[config.mk]
export PLATFORM = asap7
export DESIGN_NAME = mem_ram_arbiter_flat
export DESIGN_NICKNAME = d
export VERILOG_FILES = /design/src/rtl/mem_arb_pkg.sv /design/src/rtl/mem_ram_arbiter_if.sv /design/src/rtl/mem_arb_rr_pick.sv /design/src/rtl/mem_ram_arbiter.sv /design/src/flat_wrapper.sv
export SDC_FILE = /design/constraint.sdc
export NUM_CORES = 1
export LEC_CHECK = 0
export BUFFER_PORTS_ARGS = -buffer_cell BUFx2_ASAP7_75t_R
export CAP_MARGIN = 30
export CORE_ASPECT_RATIO = 1.2
export CORE_MARGIN = 3
export CORE_UTILIZATION = 50
export CORNER = BC
export CTS_BUF_LIST = BUFx2_ASAP7_75t_R
export CTS_CLUSTER_SIZE = 10
export DETAILED_ROUTE_END_ITERATION = 8
export GPL_ROUTABILITY_DRIVEN = 0
export PLACE_DENSITY = 0.89
export SLEW_MARGIN = 20
export SYNTH_ARGS = -nofsm -noshare
export SYNTH_HDL_FRONTEND = slang
export SYNTH_SLANG_ARGS = --single-unit
[constraint.sdc]
# times in ps, capacitances in fF
create_clock -name clk -period 259 [get_ports clk]
set_input_delay 25.9 -clock clk [delete_from_list [all_inputs] [get_ports clk]]
set_output_delay 25.9 -clock clk [all_outputs]
set_load 1 [all_outputs]
[src/rtl/mem_arb_pkg.sv]
// Shared types and constants for the data-RAM arbiter.
// MEM_ARB_STATS_EN enables the optional per-port grant counters in the top level.
package mem_arb_pkg;

    typedef enum logic [1:0] {
        ST_IDLE = 2'd0,
        ST_OWN0 = 2'd1,
        ST_OWN1 = 2'd2
    } arb_state_e;

    localparam logic PORT0 = 1'b0;
    localparam logic PORT1 = 1'b1;

    localparam int DEF_AW = 8;
    localparam int DEF_DW = 32;

endpackage

[src/rtl/mem_ram_arbiter_if.sv]
// One requester port of the data-RAM arbiter.
// Handshake: the requester raises req with we/lock/addr/wdata and holds them stable until it sees
// gnt high in a cycle; that cycle performs the access. A read returns rdata with a 1-cycle rvalid pulse
// one cycle later. Dropping req before gnt cancels the request with no access.
interface mem_ram_arbiter_if
    import mem_arb_pkg::*;
#(
    parameter int AW = DEF_AW,
    parameter int DW = DEF_DW
);
    logic          req;
    logic          we;
    logic          lock;
    logic [AW-1:0] addr;
    logic [DW-1:0] wdata;
    logic          gnt;
    logic          rvalid;
    logic [DW-1:0] rdata;

    modport master (output req, we, lock, addr, wdata, input gnt, rvalid, rdata);
    modport slave  (input req, we, lock, addr, wdata, output gnt, rvalid, rdata);
endinterface

[src/rtl/mem_arb_rr_pick.sv]
// Round-robin choice between two requesters: on a tie the port that was not served last wins.
module mem_arb_rr_pick (
    input  logic req0,
    input  logic req1,
    input  logic last,
    output logic pick_valid,
    output logic pick
);
    always_comb begin
        pick_valid = req0 | req1;
        pick       = (req0 & req1) ? ~last : req1;
    end
endmodule

[src/rtl/mem_ram_arbiter.sv]
// Two-port round-robin arbiter for the single-port data RAM, with bounded burst lock and
// registered read return. Define MEM_ARB_STATS_EN to add saturating per-port grant counters.
module mem_ram_arbiter
    import mem_arb_pkg::*;
#(
    parameter int AW       = DEF_AW,
    parameter int DW       = DEF_DW,
    parameter int MAX_LOCK = 4
) (
    input  logic              clk,
    input  logic              rst,
    mem_ram_arbiter_if.slave  p0,
    mem_ram_arbiter_if.slave  p1,
    output logic [AW-1:0]     ram_addr,
    output logic              ram_we,
    output logic [DW-1:0]     ram_wdata,
    input  logic [DW-1:0]     ram_rdata,
`ifdef MEM_ARB_STATS_EN
    output logic [31:0]       stat_p0_cnt,
    output logic [31:0]       stat_p1_cnt,
`endif
    output logic [1:0]        dbg_state
);

    localparam int LCW = (MAX_LOCK > 1) ? $clog2(MAX_LOCK) : 1;
    localparam logic [LCW-1:0] LOCK_LAST = LCW'(MAX_LOCK - 1);

    arb_state_e     state_q, state_d;
    logic           last_q, last_d;
    logic [LCW-1:0] lock_cnt_q, lock_cnt_d;
    logic           rvalid0_q, rvalid0_d, rvalid1_q, rvalid1_d;
    logic [DW-1:0]  rdata0_q, rdata0_d, rdata1_q, rdata1_d;

    logic gnt0, gnt1;
    logic own1, x_req, x_lock, y_req;
    logic pick_last, pick_valid, pick;

    assign own1   = (state_q == ST_OWN1);
    assign gnt0   = (state_q == ST_OWN0) & p0.req;
    assign gnt1   = own1 & p1.req;
    assign x_req  = own1 ? p1.req  : p0.req;
    assign x_lock = own1 ? p1.lock : p0.lock;
    assign y_req  = own1 ? p0.req  : p1.req;

    // While owning, treating the owner as "last" turns the picker into the hand-off rule:
    // the other port if it waits, else the owner again, else nobody.
    assign pick_last = (state_q == ST_IDLE) ? last_q : own1;

    mem_arb_rr_pick u_pick (
        .req0       (p0.req),
        .req1       (p1.req),
        .last       (pick_last),
        .pick_valid (pick_valid),
        .pick       (pick)
    );

    always_comb begin
        state_d    = ST_IDLE;
        lock_cnt_d = '0;
        last_d     = last_q;
        ram_addr   = '0;
        ram_we     = 1'b0;
        ram_wdata  = '0;

        if (gnt0) begin
            ram_addr  = p0.addr;
            ram_we    = p0.we;
            ram_wdata = p0.wdata;
            last_d    = PORT0;
        end else if (gnt1) begin
            ram_addr  = p1.addr;
            ram_we    = p1.we;
            ram_wdata = p1.wdata;
            last_d    = PORT1;
        end
        ram_we = ram_we & ~rst;

        case (state_q)
            ST_OWN0, ST_OWN1: begin
                if (x_req && x_lock && ((lock_cnt_q < LOCK_LAST) || !y_req)) begin
                    state_d    = state_q;
                    lock_cnt_d = (lock_cnt_q == LOCK_LAST) ? lock_cnt_q : lock_cnt_q + LCW'(1);
                end else if (pick_valid) begin
                    state_d = pick ? ST_OWN1 : ST_OWN0;
                end
            end
            default: begin
                if (pick_valid) state_d = pick ? ST_OWN1 : ST_OWN0;
            end
        endcase

        rvalid0_d = gnt0 & ~p0.we;
        rvalid1_d = gnt1 & ~p1.we;
        rdata0_d  = rvalid0_d ? ram_rdata : rdata0_q;
        rdata1_d  = rvalid1_d ? ram_rdata : rdata1_q;
    end

    always_ff @(posedge clk) begin
        if (rst) begin
            state_q    <= ST_IDLE;
            last_q     <= PORT1;
            lock_cnt_q <= '0;
            rvalid0_q  <= 1'b0;
            rvalid1_q  <= 1'b0;
            rdata0_q   <= '0;
            rdata1_q   <= '0;
        end else begin
            state_q    <= state_d;
            last_q     <= last_d;
            lock_cnt_q <= lock_cnt_d;
            rvalid0_q  <= rvalid0_d;
            rvalid1_q  <= rvalid1_d;
            rdata0_q   <= rdata0_d;
            rdata1_q   <= rdata1_d;
        end
    end

    assign p0.gnt    = gnt0;
    assign p1.gnt    = gnt1;
    assign p0.rvalid = rvalid0_q;
    assign p1.rvalid = rvalid1_q;
    assign p0.rdata  = rdata0_q;
    assign p1.rdata  = rdata1_q;
    assign dbg_state = state_q;

`ifdef MEM_ARB_STATS_EN
    logic [31:0] stat0_q, stat0_d, stat1_q, stat1_d;

    always_comb begin
        stat0_d = (gnt0 && (stat0_q != '1)) ? stat0_q + 32'd1 : stat0_q;
        stat1_d = (gnt1 && (stat1_q != '1)) ? stat1_q + 32'd1 : stat1_q;
    end

    always_ff @(posedge clk) begin
        if (rst) begin
            stat0_q <= '0;
            stat1_q <= '0;
        end else begin
            stat0_q <= stat0_d;
            stat1_q <= stat1_d;
        end
    end

    assign stat_p0_cnt = stat0_q;
    assign stat_p1_cnt = stat1_q;
`endif

endmodule

[src/flat_wrapper.sv]
// flat-port wrapper written by rule: the top's interface ports become plain ports
module mem_ram_arbiter_flat import mem_arb_pkg::*;
#(
    parameter int AW       = DEF_AW,
    parameter int DW       = DEF_DW,
    parameter int MAX_LOCK = 4
)
  (clk, rst, ram_addr, ram_we, ram_wdata, ram_rdata, dbg_state, p0_req, p0_we, p0_lock, p0_addr, p0_wdata, p0_gnt, p0_rvalid, p0_rdata, p1_req, p1_we, p1_lock, p1_addr, p1_wdata, p1_gnt, p1_rvalid, p1_rdata);
  mem_ram_arbiter_if #(.AW(AW), .DW(DW)) p0_i ();
  mem_ram_arbiter_if #(.AW(AW), .DW(DW)) p1_i ();
  input  logic clk;
  input  logic rst;
  output logic [AW-1:0] ram_addr;
  output logic ram_we;
  output logic [DW-1:0] ram_wdata;
  input  logic [DW-1:0] ram_rdata;
  output logic [1:0] dbg_state;
  input wire logic [$bits(p0_i.req)-1:0] p0_req;
  input wire logic [$bits(p0_i.we)-1:0] p0_we;
  input wire logic [$bits(p0_i.lock)-1:0] p0_lock;
  input wire logic [$bits(p0_i.addr)-1:0] p0_addr;
  input wire logic [$bits(p0_i.wdata)-1:0] p0_wdata;
  output wire logic [$bits(p0_i.gnt)-1:0] p0_gnt;
  output wire logic [$bits(p0_i.rvalid)-1:0] p0_rvalid;
  output wire logic [$bits(p0_i.rdata)-1:0] p0_rdata;
  input wire logic [$bits(p1_i.req)-1:0] p1_req;
  input wire logic [$bits(p1_i.we)-1:0] p1_we;
  input wire logic [$bits(p1_i.lock)-1:0] p1_lock;
  input wire logic [$bits(p1_i.addr)-1:0] p1_addr;
  input wire logic [$bits(p1_i.wdata)-1:0] p1_wdata;
  output wire logic [$bits(p1_i.gnt)-1:0] p1_gnt;
  output wire logic [$bits(p1_i.rvalid)-1:0] p1_rvalid;
  output wire logic [$bits(p1_i.rdata)-1:0] p1_rdata;
  assign p0_i.req = p0_req;
  assign p0_i.we = p0_we;
  assign p0_i.lock = p0_lock;
  assign p0_i.addr = p0_addr;
  assign p0_i.wdata = p0_wdata;
  assign p0_gnt = p0_i.gnt;
  assign p0_rvalid = p0_i.rvalid;
  assign p0_rdata = p0_i.rdata;
  assign p1_i.req = p1_req;
  assign p1_i.we = p1_we;
  assign p1_i.lock = p1_lock;
  assign p1_i.addr = p1_addr;
  assign p1_i.wdata = p1_wdata;
  assign p1_gnt = p1_i.gnt;
  assign p1_rvalid = p1_i.rvalid;
  assign p1_rdata = p1_i.rdata;
  mem_ram_arbiter #(.AW(AW), .DW(DW), .MAX_LOCK(MAX_LOCK)) u_core (.clk(clk), .rst(rst), .p0(p0_i), .p1(p1_i), .ram_addr(ram_addr), .ram_we(ram_we), .ram_wdata(ram_wdata), .ram_rdata(ram_rdata), .dbg_state(dbg_state));
endmodule
==> results of run 1 <==
## cell families after synthesis
kind of cell	count (synthesis)	share of synthesized area
buf+inv	109	0.131
compound gates	180	0.411
flops	71	0.426
simple gates	14	0.0324
## tightest hold or removal path, delay by kind of cell
| kind | cells | cell delay [ps] |
|---|---|---|
| AO/OA/AOI/OAI | 2 | 26 |
| buffers and inverters | 1 | 15 |
## sequential cells by signal, indices dropped and copies added, names as in the netlist
signal             flops
u_core.last_q          1
u_core.p0.rvalid       1
u_core.p1.rvalid       1
u_core.dbg_state       2
u_core.p0.rdata       32
u_core.p1.rdata       32
u_core.lock_cnt_q      2
## final cells by class
type	instances	area (sq um)	share of cell area
clock buffer	10	0.729	0.0104
clock inverter	6	0.554	0.00791
inverter	74	3.31	0.0473
multi-input combinational	196	21.9	0.312
sequential	71	20.7	0.296
tap	78	2.27	0.0325
timing repair buffer	277	20.6	0.294
## final timing paths
| path | startpoint | depth (start not counted) | end |
|---|---|---|---|
| worst max-delay path | u_core.dbg_state[1] | 6 | ram_we |
| worst min-delay path | p1_req | 3 | u_core.dbg_state[0] |
| worst min register to register | u_core.lock_cnt_q[1] | 1 | u_core.lock_cnt_q[0] |
| worst max register to register | u_core.dbg_state[1] | 6 | u_core.p1.rdata[29] |
## stage by stage
| stage | hold slack, ps | std cells | utilization | power [mW] | setup WS, ps |
|---|---|---|---|---|---|
| CTS | 0.759 | 706 | 0.734 | 0.885 | 0.683 |
| global placement | 41.5 | 656 | 0.694 | 0.652 | 53.3 |
| finish | 5.74 | 712 | 0.742 | 0.889 | 13.8 |
| floorplan | 21.7 | 374 | - | 0.571 | 96.7 |
| global route | 4.96 | 712 | 0.742 | 0.912 | 4.48 |
| detailed placement | 41.2 | 656 | 0.694 | 0.655 | 49.7 |
## metal layers
layer	wire, um	track usage
M6	0	0
M4	330	0.0614
M5	253	0.0680
M2	548	0.151
M3	856	0.166
M7	0	0
## placed cells by master, fill, tap and decap left out, types with 2 or more instances in the layout
cell / Yosys / routed
INVx1: 72 / 72
AO21x1: 66 / 66
BUFx3: 15 / 10
AO22x1: 32 / 32
INVx3: 1 / 2
OR3x1: 3 / 3
AND3x4: 3 / 4
AO22x2: 10 / 10
AND2x2: 2 / 2
AND3x1: 3 / 3
NAND2x1: 2 / 2
BUFx2: 16 / 275
OA211x2: 66 / 66
AOI211x1: 3 / 3
INVx4: 1 / 4
DFFHQNx1: 71 / 70
## where the power goes
part | internal, mW | switching [mW]
Sequential | 0.436 | 0.00739
Clock | 0.0685 | 0.166
Combinational | 0.119 | 0.0910
## what timing repair did
item,CTS,global route
cloned,0,2
gates resized for setup,1,3
hold endpoints to repair,68,1
endpoints found under the setup margin,1,4
setup buffers,0,3
pin swaps,0,1
hold buffers,34,1
==> results.py, run 1 <==
metrics = {
    "global_routing": {
        "first_global_vias": 4594,
        "grt_pass1_wl_mm": 2.79,
        "grtUsageTotal": 0.0898,
        "grt_max_degree": 67,
        "overflow": 0,
    },
    "drt": {
        "first_pass_iters": 3,
        "vias": 4910,
        "drt-total-wl_mm": 1.99,
        "drtIter0Drc": 191,
        "post_drt_wl_per_cell_um": 2.79,
        "drt-vias-per-instance": 6.90,
        "drc": 0,
        "final_antenna_net_count": 0,
    },
    "timing": {
        "totalNegativeSetupSlack_ps": 0,
        "hold_viol": 0,
        "worst_slew_pin_slew_ps": 77.9,
        "rsz0062_at_grt": "no",
        "setup_viol": 0,
        "fin_crit_ps": 245,
        "finalCritPeriodShare": 0.947,
        "fmax_mhz": 4080,
        "skew_ps": 4.65,
        "relSlewSlack": 0.757,
        "maxSlewViolCount": 0,
    },
    "setup_path": {
        "worstPathCellList": "INVx4, AND3x4, BUFx12f, AO22x1, AND2x2, BUFx2",
        "worst-path-buf-inv": 3,
        "cp.required_ps": 233,
        "cp_slowest_stage_delay_ps": 59,
        "critPathMaxFanout": 54,
        "r2r_slack_ps": 58,
        "worst-setup-path-type": "reg2out",
        "crit_path_end_kind": "output port",
        "cpMaxStageDelayCell": "DFFHQNx2",
        "cp-start-kind": "flip-flop",
        "critPathArrivalTime_ps": 219,
        "crit_family": "flip-flops",
    },
    "clock_network": {
        "cts.path.max_buffers": 2,
        "cts_made_buffers": 9,
        "cts-root-buf": "BUFx2",
        "cts.sinks": 71,
        "cts_tree": "built",
        "path_clk_slew_ps": 30,
        "clk_latency_ps": 47,
        "htree_levels": 3,
    },
    "synthesis": {
        "yosys-top-cells-count": "72 x INVx1, 71 x DFFHQNx1, 66 x AO21x1, 66 x OA211x2, 32 x AO22x1",
        "yosysMostFrequentCell": "INVx1",
        "synth_top_area_share": 0.426,
        "synth_ff_type": "DFFHQNx1",
        "yosysSeqAreaShare": 0.426,
        "synth_cells": 374,
        "synth_fp_nets": 494,
        "synth.avg_cell_area_sq_um": 0.130,
        "synth_warnings": 1,
        "yosys.area.top_type": "DFFHQNx1",
        "synth_area_leaders": "DFFHQNx1 43%, OA211x2 16%, AO21x1 12%, AO22x1 8.6%, INVx1 6.5%",
        "ys_async_sr_fraction": 0,
        "ys_ff_latch": 71,
        "synth_cell_types": 21,
        "synth_area_sq_um": 48.6,
    },
    "placed_design": {
        "io_buffers": 230,
        "dp_hpwl_mm": 1.59,
        "placed_cell_area_sq_um": 65.5,
    },
    "layout": {
        "diodes": 0,
        "area_growth_pct": 44.0,
        "finalNetCount": 749,
        "n_fill_cell": 499,
        "drive_above_1_share": 0.601,
        "fin_area_sq_um": 70.0,
    },
    "power_and_ir_drop": {
        "power_density_nw_per_um2": 12700,
        "static-leakage-power_nw": 45.8,
        "peakVddDrop_mv": 4.22,
    },
    "floorplan": {
        "design.die.area_sq_um": 252,
        "rows": 39,
        "chipHeight_um": 16.8,
        "io_pins": 231,
        "die_w_um": 15.0,
        "coreArea_sq_um": 94.4,
        "initial_core_util": 0.515,
    },
    "outcome": {
        "status": "finished, final reports clean",
    },
    "worst_hold_path": {
        "min_path_type": "in2reg",
    },
    "flow_run": {
        "maxCapViolCount": 0,
    },
}
Power figures use the tool's default switching activity.
==> run 2, diff against run 1 <==
--- a/config.mk
+++ b/config.mk
@@ -15,7 +15,7 @@
 export CTS_CLUSTER_SIZE = 10
 export DETAILED_ROUTE_END_ITERATION = 8
 export GPL_ROUTABILITY_DRIVEN = 0
-export PLACE_DENSITY = 0.89
+export PLACE_DENSITY = 0.95
 export SLEW_MARGIN = 20
 export SYNTH_ARGS = -nofsm -noshare
 export SYNTH_HDL_FRONTEND = slang
==> run 2 against run 1 <==
  * The flow now finishes with violations (negative setup slack)
  * Setup slack got worse by 15 ps
  * First-iteration DRC count shrank 52%
  * Die area did not move
  * Fmax fell by 5.6%
  * Count of clock-buffer cells in the layout is 1 lower
  * Utilization is 0.53 points lower
  * Final cell count decreased by 0.56%
  * Combinational power about the same
  * Clock power fell by 2%
  * Via count increased by 1.6%
  * Sequential power is essentially flat
  * Clock skew shrank 0.72 ps
==> results.py, run 2 (synthesis gave the netlist of run 1 again) <==
metrics = {
    "outcome": {
        "status": "complete, but fails checks",
        "violations": "negative setup slack",
    },
    "flow_run": {
        "maxCapViolCount": 0,
    },
    "layout": {
        "drive_above_1_share": 0.600,
        "layout_commonest_cell": "BUFx2",
        "finalNetCount": 745,
        "area_growth_pct": 43.0,
        "n_fill_cell": 458,
        "diodes": 0,
        "layout_common_cells": "274 x BUFx2, 72 x INVx1, 69 x DFFHQNx1",
    },
    "clock_network": {
        "cts_made_buffers": 9,
        "cts.sinks": 71,
        "htree_levels": 3,
        "cts-root-buf": "BUFx2",
        "cts.path.max_buffers": 2,
        "clk_latency_ps": 47,
        "path_clk_slew_ps": 29,
        "cts_tree": "built",
    },
    "global_routing": {
        "overflow": 0,
        "grtUsageTotal": 0.0897,
        "grt_max_degree": 62,
        "first_global_vias": 4524,
        "grt_pass1_wl_mm": 2.77,
    },
    "drt": {
        "drc": 0,
        "drt-total-wl_mm": 2.01,
        "drtIter0Drc": 92,
        "wl_m2_um": 544,
        "final_antenna_net_count": 0,
        "wl_m3_um": 852,
        "post_drt_wl_per_cell_um": 2.84,
        "first_pass_iters": 3,
        "routed-wl-m4_um": 372,
        "vias": 4991,
        "drt-vias-per-instance": 7.05,
    },
    "setup_path": {
        "r2r_cells": 5,
        "cp_slowest_stage_delay_ps": 53,
        "worstPathCellList": "BUFx3, AND3x4, AO22x1, AND2x2, BUFx2",
        "endpoint": "ram_we",
        "cpMaxStageDelayCell": "DFFHQNx2",
        "critPathLaunch": "u_core.dbg_state[0]",
        "r2r-end": "u_core.p1.rdata[17]",
        "crit_path_end_kind": "output port",
        "critPathArrivalTime_ps": 234,
        "critPathMaxFanout": 61,
        "r2r-start": "u_core.dbg_state[0]",
        "cp-start-kind": "flip-flop",
        "cp.required_ps": 233,
        "worst-setup-path-type": "reg2out",
        "r2r_slack_ps": 39,
    },
    "timing": {
        "skew_ps": 3.93,
        "hold_viol": 0,
        "worst_slew_pin_slew_ps": 92.9,
        "fmax_mhz": 3850,
        "totalNegativeSetupSlack_ps": -0.813,
        "setup_viol": 1,
        "fin_crit_ps": 260,
        "maxSlewViolCount": 0,
        "relSlewSlack": 0.710,
        "worst_slack_ps": -0.813,
        "finalCritPeriodShare": 1.00,
    },
    "power_and_ir_drop": {
        "static-leakage-power_nw": 45.3,
        "peakVddDrop_mv": 4.08,
        "power_density_nw_per_um2": 12700,
    },
    "floorplan": {
        "initial_core_util": 0.515,
        "rows": 39,
        "design.die.area_sq_um": 252,
        "coreArea_sq_um": 94.4,
        "chipHeight_um": 16.8,
        "io_pins": 231,
        "die_w_um": 15.0,
    },
    "placed_design": {
        "io_buffers": 230,
        "dp_hpwl_mm": 1.60,
        "dpl_worst_slack_ps": 57.3,
    },
    "worst_hold_path": {
        "min_path_type": "in2reg",
    },
}
[run 2: timing repair]
item	4_1_cts	5_1_grt
endpoints found under the setup margin	0	38
hold buffers	33	2
endpoints found under the hold margin	67	3
setup buffers	0	1
gates resized for setup	0	4
[run 2: metrics by stage]
| step | utilization | power, mW | cell area [sq um] | std cells | hold WS, ps |
|---|---|---|---|---|---|
| 5_1_grt | 0.737 | 0.906 | 69.5 | 708 | 4.42 |
| 2_1_floorplan | - | 0.571 | 48.6 | 374 | 21.7 |
| 4_1_cts | 0.732 | 0.878 | 69.1 | 704 | 0.449 |
| 3_5_place_dp | 0.693 | 0.654 | 65.4 | 655 | 41.8 |
| 3_3_place_gp | 0.693 | 0.651 | 65.4 | 655 | 41.5 |
| 6_report | 0.737 | 0.883 | 69.5 | 708 | 7.40 |
[run 2: worst min path at each step]
stage                                      end   start  cells after the start  slack [ps]
after floorplan            u_core.dbg_state[0]     rst                      1          22
final                      u_core.dbg_state[0]  p1_req                      3           7
after detailed placement  u_core.lock_cnt_q[0]     rst                      2          42
after global routing       u_core.dbg_state[0]  p1_req                      3           4
after CTS                 u_core.lock_cnt_q[1]     rst                      3         0.4
after global placement     u_core.dbg_state[0]     rst                      2          42
[run 2: cell type report]
type / instances / area, sq um / area share
Multi-Input combinational cell: 195 / 21.7 / 0.311
Sequential cell: 71 / 20.7 / 0.298
Timing Repair Buffer: 274 / 20.3 / 0.292
Inverter: 74 / 3.31 / 0.0476
Tap cell: 78 / 2.27 / 0.0327
Clock buffer: 9 / 0.656 / 0.00943
Clock inverter: 7 / 0.583 / 0.00839
[run 2: where the power goes]
| group | total (mW) | internal, mW | switching [mW] |
|---|---|---|---|
| registers | 0.444 | 0.437 | 0.00724 |
| logic | 0.209 | 0.118 | 0.0910 |
| clock network | 0.230 | 0.0638 | 0.166 |
[run 2: layer usage]
| layer | global-route usage | vias to the layer above |
|---|---|---|
| M7 | 0 | - |
| M2 | 0.147 | 2521 |
| M6 | 0 | 0 |
| M3 | 0.164 | 493 |
| M4 | 0.0713 | 155 |
| M1 | - | 1820 |
| M5 | 0.0651 | 2 |
[run 2: critical path, delay by kind of cell (launching register included)]
kind | cells | cell delay, ps
AOI/OAI and AO/OA | 1 | 36
buffers and inverters | 2 | 32
DFF | 1 | 53
and+or+nand+nor | 2 | 49
